--- src/rtl/sensor_frame_capture.sv ---
// Collects four id-tagged sensor readings and publishes them atomically as one frame.
// Optional macro SENSOR_AVG_EN: publish a rounded running average instead of raw readings.
`timescale 1ns/1ps
module sensor_frame_capture #(
    parameter int TIMEOUT = 1000,
    parameter int TIMER_W = 16
) (
    input  logic       clk,
    input  logic       rst,
    input  logic       in_valid,
    output logic       in_ready,
    input  logic [1:0] in_id,
    input  logic [7:0] in_data,
    output logic [7:0] sensor1,
    output logic [7:0] sensor2,
    output logic [7:0] sensor3,
    output logic [7:0] sensor4,
    output logic       frame_valid,
    output logic       timeout_err,
    output logic [7:0] frame_count
);
    typedef enum logic [1:0] {IDLE, COLLECT, PUBLISH} state_t;

    state_t               state, state_nxt;
    logic [3:0]           mask, mask_nxt, mask_hit;
    logic [TIMER_W-1:0]   timer, timer_nxt;
    logic [3:0][7:0]      shadow;
    logic [3:0][7:0]      pub, pub_val;
    logic                 shadow_we, pub_en, to_err;

    assign mask_hit = mask | (4'b0001 << in_id);

    always_ff @(posedge clk or posedge rst) begin
        if (rst) begin
            state <= IDLE;
            mask  <= '0;
            timer <= '0;
        end else begin
            state <= state_nxt;
            mask  <= mask_nxt;
            timer <= timer_nxt;
        end
    end

    always_comb begin
        state_nxt = state;
        mask_nxt  = mask;
        timer_nxt = timer;
        shadow_we = 1'b0;
        pub_en    = 1'b0;
        to_err    = 1'b0;
        in_ready  = !rst && (state != PUBLISH);
        case (state)
            IDLE: begin
                if (in_valid && in_ready) begin
                    shadow_we = 1'b1;
                    mask_nxt  = 4'b0001 << in_id;
                    timer_nxt = '0;
                    state_nxt = COLLECT;
                end
            end
            COLLECT: begin
                // completion takes priority over a coincident timeout
                if (in_valid && in_ready && mask_hit == 4'hF) begin
                    shadow_we = 1'b1;
                    mask_nxt  = mask_hit;
                    timer_nxt = '0;
                    state_nxt = PUBLISH;
                end else if (timer == TIMER_W'(TIMEOUT - 1)) begin
                    to_err    = 1'b1;
                    mask_nxt  = '0;
                    timer_nxt = '0;
                    state_nxt = IDLE;
                end else begin
                    timer_nxt = timer + 1'b1;
                    if (in_valid && in_ready) begin
                        shadow_we = 1'b1;
                        mask_nxt  = mask_hit;
                    end
                end
            end
            PUBLISH: begin
                pub_en    = 1'b1;
                mask_nxt  = '0;
                state_nxt = IDLE;
            end
            default: state_nxt = IDLE;
        endcase
    end

    always_ff @(posedge clk or posedge rst) begin
        if (rst)            shadow <= '0;
        else if (shadow_we) shadow[in_id] <= in_data;
    end

`ifdef SENSOR_AVG_EN
    logic first_frame;

    always_ff @(posedge clk or posedge rst) begin
        if (rst)         first_frame <= 1'b1;
        else if (pub_en) first_frame <= 1'b0;
    end

    for (genvar g = 0; g < 4; g++) begin : g_lane
        assign pub_val[g] = first_frame ? shadow[g]
                          : 8'((9'(pub[g]) + 9'(shadow[g]) + 9'd1) >> 1);
    end
`else
    assign pub_val = shadow;
`endif

    always_ff @(posedge clk or posedge rst) begin
        if (rst) begin
            pub         <= '0;
            frame_valid <= 1'b0;
            timeout_err <= 1'b0;
            frame_count <= '0;
        end else begin
            frame_valid <= pub_en;
            timeout_err <= to_err;
            if (pub_en) begin
                pub         <= pub_val;
                frame_count <= frame_count + 8'd1;
            end
        end
    end

    assign sensor1 = pub[0];
    assign sensor2 = pub[1];
    assign sensor3 = pub[2];
    assign sensor4 = pub[3];
endmodule

--- config.mk ---
export PLATFORM = asap7
export DESIGN_NAME = sensor_frame_capture
export DESIGN_NICKNAME = d
export VERILOG_FILES = /design/src/rtl/sensor_frame_capture.sv
export SDC_FILE = /design/constraint.sdc
export NUM_CORES = 1
export LEC_CHECK = 0
export BUFFER_PORTS_ARGS = -buffer_cell BUFx2_ASAP7_75t_R
export CAP_MARGIN = 15
export CORE_MARGIN = 1
export CORE_UTILIZATION = 40
export CORNER = WC
export CTS_CLUSTER_DIAMETER = 40
export DETAILED_ROUTE_END_ITERATION = 16
export SLEW_MARGIN = 25
export SYNTH_ARGS = -nofsm -noshare
export SYNTH_HDL_FRONTEND = slang
export SYNTH_SLANG_ARGS = --single-unit
--- constraint.sdc ---
# times in ps, capacitances in fF
create_clock -name clk -period 1020 [get_ports clk]
set_input_delay 102 -clock clk [delete_from_list [all_inputs] [get_ports clk]]
set_output_delay 102 -clock clk [all_outputs]
set_load 0.5 [all_outputs]
* After elaboration in Yosys (flattened, before gate mapping)
Index checks and enable logic that the tools add are counted.
** Storage, ports and cells
- Bits in registers :: 96
- Output and inout bits :: 43
- Bits of input ports :: 13
- Logic and storage cells :: 63
** Operators by class
- $lt $le $gt $ge :: 2
- Shifts and indexed selects :: 1
- Muxes and demuxes :: 24
- Bitwise operators :: 1
- Reductions and logical operators :: 11
- Equality and inequality tests :: 8
- Add/sub/neg operators :: 2
** Operators with widths (number)
- $mux 16 :: 3
- $bwmux 32 :: 1
- $pmux 16 s2 :: 1
- $add 16x1->16 const B :: 1
- $demux 8 s2 :: 1
- $eq 16x10->1 const B :: 1
- $mux 4 :: 4
- $pmux 4 s3 :: 1
- $add 8x1->8 const B :: 1
- $mux 8 :: 1
- $mux 1 :: 7
- $mux 2 :: 3
- $eq 4x4->1 const B :: 1
- $logic_and 1x1->1 :: 4
- $ne 2x2->1 const B :: 2
- $ne 4x4->1 const B :: 1
- $or 4x4->4 :: 1
- $pmux 2 s2 :: 1
- $reduce_and 2->1 :: 2
- $shl 1x2->4 const A :: 1
- $lt 2x3->1 const B :: 1
- $ne 3x3->1 const B :: 1
- $reduce_and 3->1 :: 1
- $reduce_bool 3->1 :: 1
- other kinds (7) :: 7

* Depth between registers and ports, before layout
Gate-level depths: netlist of run 1.
- Depth in word-level cells :: 7
- Depth in mapped cells :: 8
- Depth with buffers taken out :: 6

* Worst setup path after synthesis of run 1
No wires, ideal clock.
- Path type :: input -> register
- Start :: in rst
- End :: reg shadow, in the netlist pub_val[0]
- Setup time :: 12.2 ps
- Buffers on the path :: 1
- Data required time :: 1007.8 ps
- Stages on the path :: 6
- Data arrival time :: 892.2 ps
- Slack :: 115.6 ps
- Path through :: INVx1 AND3x1 AND3x1 BUFx2 NAND2x1 OA21x2
** On the way
- Cells in the longest elaborated chain, start to end :: 7
- Elaborated cells on any way between the ends :: 8
- Those cells by class :: 4 x mux; 4 x reduce/logical
** Ends and longest elaborated chain
- start, declared :: line 9 : input logic rst,
- $logic_not 1->1 (no line) *
- $logic_and 1x1->1 * :: line 52 : in_ready = !rst && (state != PUBLISH);
- $logic_and 1x1->1 * :: line 55, 64, 76
- $mux 1 :: line 55, 76
- $mux 1 :: line 69 : end else if (timer == TIMER_W'(TIMEOUT - 1)) begin
- $mux 1 :: line 64 : if (in_valid && in_ready && mask_hit == 4'hF) begin
- $pmux 1 s2 * :: line 53 : case (state)
- end signal, assigned by index :: line 93 : else if (shadow_we) shadow[in_id] <= in_data;
- end, declared :: line 27 : logic [3:0][7:0] shadow;
Mark *: on every way between the ends. The rest lies on a longest branch, timed or not.
A chain may end at the register's enable or synchronous reset.

* Final worst setup path of run 1
- Start :: reg timer[0]
- End :: reg shadow, in the netlist pub_val[0]
** On the way
- Cells in the longest elaborated chain, start to end :: 4
** Ends and longest elaborated chain
- start, declared :: line 26 : logic [TIMER_W-1:0] timer, timer_nxt;
- start signal, assigned :: line 41 : timer <= timer_nxt;
- $eq 16x10->1 :: line 69
- $mux 1 :: line 69
- $mux 1 :: line 64
- $pmux 1 s2 :: line 53
Every way passes these cells.

==> metrics.txt, run 1 <==
outcome=completed; CORE AREA=about 160 sq um; Slew HR=~38%; largest family of logic cells by synthesized area=compound AO/OA/AOI/OAI gates; post-synthesis sequential area ratio=a little over half; Detailed Routing Iterations Pass 1=4; clock slew at reported path FFs=around 40 ps; internal power=~160 uW; Pins Over Slew Limit=0; total power=approximately 230 uW; Final Cell Area=slightly below 80 sq um; largest net degree at the start of global routing=48; number of synthesized register bits=96; Simple-Gate Fraction of Synth Area=a little over an eighth; XOR/XNOR Fraction of Synth Area=3.105%; Final Hold Vio Count=0; Yosys warnings=1; CP arrival=768 ps; Clk pwr share=20.5%; adder-cell share of the synthesized area=0%; GR Util M3=roughly 14%; clock sink total=96; Synth top area share=a little over half; grt ovf=0; setup repair bufs after CTS=0; Vias=4476; ANT nets after route=0; Worst R2R End=pub_val[0]$_DFFE_PP0P_; post_cts resized=0; Synth-to-Final Area Change=16.98%; Initial Util=41.00%; ANT cells=0; sw frac=a little under a third; post-synthesis area per instance=roughly 0.15 sq um; H-Tree Depth=3; Setup TNS=0 ps; Setup Viol. Count Final=0; Req. time, crit path=about 1100 ps; Comb power frac=between 30 and 40%; fmax=1.430 GHz; IR drop worst, VDD=about 700 uV; min Tclk post-route=699.1 ps; worst r2r path cells=7; num rows=47; Reg2Reg Setup Slack=about 320 ps; Area contributors post-synth=DFFASRHQNx1 54%, OA21x2 11%, INVx1 6.1%, OR3x1 5.7%, AO21x1 5.2%; Routed WL=1.271 mm; Placer Congestion=0.5733; Async SR Flop Fraction=100.0%; Initial DRC Count=~130; Tot GR Track Use=~7.2%; clock skew=between 6 and 7 ps; sequential power share=between 40% and 50%; NetSw=73.90 uW; grt M2 use=~16%; fraction of layout cells with a size suffix above 1=between 30 and 40%; Die Ht=about 15 um; FILL cells=between 800 and 900; area of the multi-input gates=24.54 sq um; deepest clock path buffer count=2; startpoint types=flip-flop; worst-skew pair later-pin latency=roughly 96 ps; Leakage=about 0.74 uW; Placed Instance Area=77.01 sq um; DR WL/cell=1.821 um; post-synthesis cell count=461; Root Driver=BUFx4; die area=223.7 sq um; CTS Hold Bufs=0; Compound-Gate Fraction of Synth Area=20.39%; most crowded layer after global routing=M2; Pwr per Cell Area=2940 mW/mm^2; final setup margin=between 300 and 400 ps; RSZ-0062 raised after global routing=false; clock buffer count from CTS=9; commonest cells in the netlist=96 x DFFASRHQNx1, 93 x INVx1, 73 x OA21x2; worst-margin pin slew=~200 ps; post-route DRC violation count=0; FF/Latch Area=between 30 and 40 sq um; critical-path maximum fanout=19; M4 usage=1.887%; most common flop cell mapped by yosys=DFFASRHQNx1; Critical Path End Type=flip-flop; die width=about 15 um; Max Cap Violations=0; first-pass GRT wire length=2.068 mm; # port buffers=55; leading area contributor after synthesis=DFFASRHQNx1; WS Path Type=flip-flop to flip-flop; RR Startpoint=timer[0]$_DFFE_PP0P_; HP Class=input port to async pin; post-place setup slack=around 330 ps; Post-Syn Area=around 67 sq um; routed vias/inst=around 6.4; CTS tree=done; most numerous cell in the Yosys netlist=DFFASRHQNx1; DPL Wire Length=about 920 um; num ports=between 50 and 60; vias in the first global route=approximately 4.1k; nets=about 610; final worst-path cycle share=about two thirds; unique cell type count in the Yosys netlist=29
[power groups by stage]
| stage | registers [uW] | logic, uW | clock network [uW] |
|---|---|---|---|
| after floorplan | 108 | 61.3 | 0 |
| after global placement | 110 | 74.7 | 0 |
| after detailed placement | 110 | 76.1 | 0 |
| after CTS | 108 | 76.6 | 48.5 |
| after global routing | 109 | 81.0 | 51.1 |
| final | 108 | 75.9 | 47.3 |
[cell type report]
| type | count | area share (%) |
|---|---|---|
| tie | 96 | 5.345 |
| multi-input combinational | 243 | 31.24 |
| inverter | 93 | 5.252 |
| sequential | 96 | 46.33 |
| tap | 94 | 3.489 |
| clock inverter | 2 | 0.2227 |
| clock buffer | 12 | 1.745 |
| timing repair buffer | 62 | 6.385 |
[through the flow]
stage | hold slack, ps | std cells | utilization [%]
after detailed placement | 87.43 | 684 | 47.02
after CTS | 40.14 | 698 | 47.97
after global placement | 87.19 | 681 | 46.59
final | 43.55 | 698 | 47.97
after global routing | 36.09 | 698 | 47.97
after floorplan | 83.26 | 556 | -
[routing by layer]
metal	vias to the layer above	wire, um
M4	46	97
M5	0	45
M6	0	0
M7	-	0
M2	2533	515
M3	213	613
M1	1684	-
[critical path: stages, from the launching register on]
cell	delay, ps
DFFASRHQNx1	122
OR3x1	64
OR4x1	70
OR3x1	52
OR4x1	124
BUFx2	95
NAND2x1	82
OA21x2	53
[logic make-up (layout without fill, tap and decap cells)]
| kind of cell | after synthesis | count (layout) |
|---|---|---|
| XOR/XNOR | 13 | 13 |
| buffers and inverters | 121 | 169 |
| AO/OA/AOI/OAI | 135 | 135 |
| AND/OR/NAND/NOR | 95 | 95 |
| other | 1 | 96 |
| flip-flops | 96 | 96 |
[how the worst max path moves through the flow]
stage | start | end | slack, ps | cells past startpoint
CTS | timer[0]$_DFFE_PP0P_ | pub_val[4]$_DFFE_PP0P_ | 324 | 7
global placement | timer[0]$_DFFE_PP0P_ | pub_val[2]$_DFFE_PP0P_ | 345 | 7
floorplan | rst | pub_val[0]$_DFFE_PP0P_ | 116 | 6
finish | timer[0]$_DFFE_PP0P_ | pub_val[0]$_DFFE_PP0P_ | 321 | 7
detailed placement | timer[0]$_DFFE_PP0P_ | pub_val[4]$_DFFE_PP0P_ | 332 | 7
global route | timer[0]$_DFFE_PP0P_ | pub_val[4]$_DFFE_PP0P_ | 298 | 7
[layout by cell type (no fill, tap or decap)]
| master | instances |
|---|---|
| DFFASRHQNx1 | 96 |
| TIEHIx1 | 96 |
| INVx1 | 91 |
| OA21x2 | 73 |
| BUFx2 | 59 |
| OR3x1 | 44 |
| AO21x1 | 40 |
| NAND2x1 | 11 |
| XNOR2x2 | 9 |
| OR4x1 | 9 |
| OAI21x1 | 9 |
| BUFx4 | 9 |
| AND3x1 | 8 |
| AND2x2 | 6 |
| OA211x2 | 6 |
| OR2x2 | 4 |
| XOR2x2 | 4 |
| OR5x1 | 3 |
| INVx4 | 3 |
| NOR2x1 | 3 |
| OR4x2 | 3 |
| AOI21x1 | 2 |
| AO22x1 | 2 |
| BUFx10 | 2 |
| INVx2 | 1 |
| AND4x2 | 1 |
| AO221x1 | 1 |
| NOR3x1 | 1 |
| AO32x1 | 1 |
| OR2x4 | 1 |
| AO31x2 | 1 |
| AND4x1 | 1 |
| BUFx8 | 1 |
| BUFx12 | 1 |
| BUFx12f | 1 |
| BUFx3 | 1 |
[registers in the layout (all words and copies together) (netlist names)]
register     cells
pub_val         32
timer           16
frame_count      8
sensor1          8
sensor2          8
sensor3          8
sensor4          8
mask             4
state            2
frame_valid      1
timeout_err      1
Note: power is estimated with default switching activity, not from simulation.
==> inputs of run 2 (changes only) <==
==> constraint.sdc (replaced) <==
# times in ps, capacitances in fF
create_clock -name clk -period 670 [get_ports clk]
set_input_delay 67 -clock clk [delete_from_list [all_inputs] [get_ports clk]]
set_output_delay 67 -clock clk [all_outputs]
set_load 0.5 [all_outputs]
==> run 2 against run 1 <==
Compared with the run above: core utilization about the same; worst setup slack got worse by 240 ps; cell area about the same; global-route usage grew 0.14 points; routed wire length grew 2.3%; critical path depth fell by 1; combinational power rose by 52%; fmax rose by 19%; first-iteration DRC count shrank 16%; register-to-register slack worse by 240 ps; largest power group unchanged.
==> metrics.txt, run 2 (synthesis gave the netlist of run 1 again) <==
outcome=completed; post_cts resized=0 (unchanged); final worst-path cycle share=87.77% (+19 points); FF/Latch Area=36.39 sq um (unchanged); crit path from=timer[0]$_DFFE_PP0P_; die area=223.7 sq um (unchanged); Critical-path top delay cell=DFFASRHQNx1; num rows=47 (unchanged); first-pass GRT wire length=2.091 mm (+1.1%); cells along the critical path=OR3x1 > OR4x1 > OR3x1 > OR4x1 > NAND2x1 > OA21x2; FILL cells=849 (-2.2%); clock slew at reported path FFs=41 ps (+2 ps); IR drop worst, VDD=1237 uV (+77%); grt ovf=0 (unchanged); # port buffers=55 (unchanged); H-Tree Depth=3 (unchanged); area of the multi-input gates=24.54 sq um (unchanged); num ports=56 (unchanged); Setup Viol. Count Final=0 (unchanged); Initial DRC Count=110 (-16%); Pins Over Slew Limit=0 (unchanged); Initial Util=41.00% (unchanged); Slew HR=36.96% (-0.80 points); Final Hold Vio Count=0 (unchanged); Tot GR Track Use=7.300% (+0.14 points); slowest stage delay, CP=122 ps (-2 ps); ANT cells=0 (unchanged); Detailed Routing Iterations Pass 1=3 (-1); fin util=48.00% (about the same); DPL Wire Length=923.1 um (+0.32%); worst-margin pin slew=201.7 ps (+2.550 ps); total power=365.2 uW (+58%); Crit path max-delay family=simple AND/OR/NAND/NOR gates; setup repair bufs after CTS=0 (unchanged); ANT nets after route=0 (unchanged); CTS tree=done; CP arrival=655 ps (-113 ps); clock skew=7.783 ps (+1.141 ps); Die Ht=14.96 um (unchanged); Worst Path Buf+Inv=0 (-1); Root Driver=BUFx4; die width=14.96 um (unchanged); post-place setup slack=91.61 ps (-240.4 ps); Synth-to-Final Area Change=17.07% (about the same); deepest clock path buffer count=2 (unchanged); min Tclk post-route=588.1 ps (-111.0 ps); nets=614 (unchanged); commonest non-fill, non-tap cells in the layout=96 x DFFASRHQNx1, 96 x TIEHIx1, 91 x INVx1; WS Path Type=flip-flop to flip-flop; fmax=1.700 GHz (+19%); Leakage=0.7450 uW (about the same); Req. time, crit path=737 ps (-351 ps); Placer Congestion=0.5487 (-4.3%); clock buffer count from CTS=9 (unchanged); startpoint types=flip-flop; critical-path maximum fanout=10 (-9); RSZ-0062 raised after global routing=false; Max Cap Violations=0 (unchanged); routed vias/inst=6.414 (about the same); final setup margin=81.94 ps (-239.0 ps); RR Startpoint=timer[0]$_DFFE_PP0P_; Routed WL=1.300 mm (+2.3%); Vias=4490 (+0.31%); CORE AREA=163.8 sq um (unchanged); largest net degree at the start of global routing=63 (+31%); fraction of layout cells with a size suffix above 1=31.02% (+0.23 points); Critical Path End Type=flip-flop; Pwr per Cell Area=4645 mW/mm^2 (+58%); HP Class=input port to async pin; Setup TNS=0 ps (unchanged); post-route DRC violation count=0 (unchanged); DR WL/cell=1.857 um (+2.0%); clock sink total=96 (unchanged); Largest register FFs=32 (unchanged); worst-skew pair later-pin latency=97 ps (about the same); CTS Hold Bufs=0 (unchanged); vias in the first global route=4066 (-1.5%)
-- run 2: routing by layer --
metal	part of all wire, %	wire, um	track usage (%)
M2	40	515	16.48
M3	49	641	14.70
M4	7.6	99	1.992
M5	3.4	44	2.636
M6	0	0	0
M7	0	0	0
-- run 2: area by class of cell --
type	count	area share (%)
clock buffers	14	2.355
clock inverters	2	0.2596
inverters	93	5.249
multi-input cells	243	31.21
flip-flops and latches	96	46.29
well taps	94	3.487
tie cells	96	5.341
repair buffers	62	5.805
-- run 2: final timing paths --
check                           slack, ps  cells after the start                 endpoint
worst max-delay path                   82                      6  pub_val[13]$_DFFE_PP0P_
worst min-delay path                    2                      2    timer[11]$_DFFE_PP0P_
worst max register to register         82                      6  pub_val[13]$_DFFE_PP0P_
worst min register to register         92                      1      mask[1]$_DFFE_PP0P_
max in group asynchronous             488                      3   sensor3[7]$_DFFE_PP0P_
min in group clk                        9                      2  pub_val[28]$_DFFE_PP0P_
-- run 2: worst reg2reg max path: stages (launching register included) --
cell	delay, ps
DFFASRHQNx1	122
OR3x1	63
OR4x1	71
OR3x1	53
OR4x1	101
NAND2x1	93
OA21x2	58
-- run 2: power by group --
group | switching [uW] | internal, uW
clock | 44.4 | 42.0
sequential | 15.8 | 148
combinational | 54.9 | 59.7
total | 115 | 249
-- run 2: per-stage QoR --
step	cells	hold WS (ps)	instance area, sq um
after floorplan	556	81.85	71.33
after global placement	684	90.41	76.56
after detailed placement	684	91.54	76.56
after CTS	700	4.082	78.62
after global routing	700	0.2813	78.62
final	700	2.226	78.62
==> inputs of run 3 (changes only) <==
--- a/config.mk
+++ b/config.mk
@@ -7,11 +7,14 @@
 export LEC_CHECK = 0
 export BUFFER_PORTS_ARGS = -buffer_cell BUFx2_ASAP7_75t_R
 export CAP_MARGIN = 15
+export CELL_PAD_IN_SITES_DETAIL_PLACEMENT = 0
+export CELL_PAD_IN_SITES_GLOBAL_PLACEMENT = 2
 export CORE_MARGIN = 1
 export CORE_UTILIZATION = 40
 export CORNER = WC
 export CTS_CLUSTER_DIAMETER = 40
 export DETAILED_ROUTE_END_ITERATION = 16
+export PLACE_DENSITY_LB_ADDON = 0.1
 export SLEW_MARGIN = 25
 export SYNTH_ARGS = -nofsm -noshare
 export SYNTH_HDL_FRONTEND = slang
==> run 3 against run 2 <==
Compared with the run above: non-clock buffer count fell by 1; global-route usage down 0.22 points; hold slack improved by 9.3 ps; largest cell class unchanged.
==> metrics.txt, run 3 (synthesis gave the netlist of run 1 again) <==
worst-margin pin slew=197.2 ps (-4.476 ps); critical-path maximum fanout=9 (-1); ANT nets after route=0 (unchanged); worst-skew pair later-pin latency=95 ps (about the same); Root Driver=BUFx4; Initial Util=41.00% (unchanged); vias in the first global route=4000 (-1.6%); Leakage=0.7375 uW (-1.0%); area of the multi-input gates=24.54 sq um (unchanged); final setup margin=91.23 ps (+9.293 ps); CORE AREA=163.8 sq um (unchanged); Largest register FFs=32 (unchanged); startpoint types=flip-flop; post_cts resized=0 (unchanged); Setup TNS=0 ps (unchanged); routed vias/inst=6.346 (-1.1%); largest net degree at the start of global routing=51 (-19%); FILL cells=933 (+9.9%); post-place setup slack=99.12 ps (+7.507 ps); post-route DRC violation count=0 (unchanged); fraction of layout cells with a size suffix above 1=30.91% (-0.11 points); DR WL/cell=1.831 um (-1.4%); Slew HR=38.36% (+1.4 points); # port buffers=55 (unchanged); grt M2 use=16.85% (+0.36 points); Max Cap Violations=0 (unchanged); first-pass GRT wire length=2.036 mm (-2.6%); GR Util M3=13.63% (-1.1 points); M4 usage=2.062% (+0.070 points); clock slew at reported path FFs=41 ps (about the same); CTS Hold Bufs=0 (unchanged); Req. time, crit path=738 ps (about the same); FF/Latch Area=36.39 sq um (unchanged); clock sink total=96 (unchanged); final worst-path cycle share=86.38% (-1.4 points); Final Hold Vio Count=0 (unchanged); Die Ht=14.96 um (unchanged); die width=14.96 um (unchanged); fin util=47.80% (-0.20 points); most crowded layer after global routing=M2; commonest non-fill, non-tap cells in the layout=96 x DFFASRHQNx1, 96 x TIEHIx1, 91 x INVx1; Tot GR Track Use=7.081% (-0.22 points); fmax=1.728 GHz (+1.6%); ANT cells=0 (unchanged); Placer Congestion=0.5494 (+0.13%); Critical-path top delay cell=DFFASRHQNx1; worst r2r path cells=6 (unchanged); die area=223.7 sq um (unchanged); CP arrival=647 ps (-9 ps); Routed WL=1.280 mm (-1.5%); H-Tree Depth=3 (unchanged); WS Path Type=flip-flop to flip-flop; Initial DRC Count=181 (+65%); CTS tree=done; num rows=47 (unchanged); Hold Path Depth=2; clock buffer count from CTS=9 (unchanged); Pins Over Slew Limit=0 (unchanged); deepest clock path buffer count=2 (unchanged); Detailed Routing Iterations Pass 1=3 (unchanged); Pwr per Cell Area=4548 mW/mm^2 (-2.1%); RSZ-0062 raised after global routing=false; Setup Viol. Count Final=0 (unchanged); cells along the critical path=OR3x1 > OR4x1 > OR3x1 > OR4x1 > NAND2x1 > OA21x2; Synth-to-Final Area Change=16.57%; Critical Path End Type=flip-flop; Vias=4436 (-1.2%); num ports=56 (unchanged); IR drop worst, VDD=1087 uV (-12%); outcome=completed; clock skew=6.952 ps (-0.8305 ps); total power=356.0 uW (-2.5%); slowest stage delay, CP=122 ps (about the same); grt ovf=0 (unchanged); setup repair bufs after CTS=0 (unchanged); nets=613 (-0.16%); DPL Wire Length=914.1 um (-0.97%); min Tclk post-route=578.8 ps (-9.293 ps); HP Class=input port to flip-flop
-- run 3: changes by cell type in the layout (fill, tap and decap cells not counted) --
| cell | change |
|---|---|
| BUFx10 | -1 |
| BUFx2 | +2 |
| BUFx8 | -1 |
| INVx4 | -1 |
| INVx5 | +1 |
| INVx6 | -1 |
-- run 3: metrics by stage --
stage | std cells | cell area [sq um] | hold WS, ps
floorplan | 556 | 71.33 | 81.85
global placement | 683 | 76.49 | 89.85
detailed placement | 683 | 76.49 | 90.15
CTS | 699 | 78.28 | 8.249
global route | 699 | 78.28 | 3.852
finish | 699 | 78.28 | 11.49
-- run 3: path summary, 6_finish.rpt --
check | startpoint | slack [ps] | endpoint
hold reg to reg | mask[3]$_DFFE_PP0P_ | 88 | mask[3]$_DFFE_PP0P_
max in group asynchronous | rst | 481 | pub_val[8]$_DFFE_PP0P_
setup / recovery | timer[0]$_DFFE_PP0P_ | 91 | pub_val[7]$_DFFE_PP0P_
setup reg to reg | timer[0]$_DFFE_PP0P_ | 91 | pub_val[7]$_DFFE_PP0P_
min in group asynchronous | rst | 15 | timer[12]$_DFFE_PP0P_
hold / removal | in_data[1] | 11 | pub_val[17]$_DFFE_PP0P_
-- run 3: critical path: cells and delay by family (launching register included) --
family / cells / cell delay (ps)
AO/OA/AOI/OAI: 1 / 55
flip-flops: 1 / 122
AND/OR/NAND/NOR: 5 / 374
-- run 3: per-layer routing --
layer / vias to the layer above / routed length (um) / part of all wire [%]
M7: - / 0 / 0
M6: 0 / 0 / 0
M5: 0 / 42 / 3.3
M4: 45 / 70 / 5.5
M3: 171 / 619 / 48
M2: 2536 / 548 / 43
M1: 1684 / - / -
-- run 3: layout make-up --
type                            instances  share of cell area [%]
Sequential cell                        96                   46.49
Multi-Input combinational cell        243                   31.35
Timing Repair Buffer                   61                   5.737
Tie cell                               96                   5.364
Inverter                               93                   5.271
Tap cell                               94                   3.502
Clock buffer                           15                   2.161
Clock inverter                          1                  0.1304
-- run 3: power breakdown --
part / switching, uW / internal [uW] / leakage (uW)
Clock: 42.4 / 35.8 / 0.0303
Combinational: 54.5 / 59.3 / 0.495
Sequential: 15.5 / 148 / 0.212
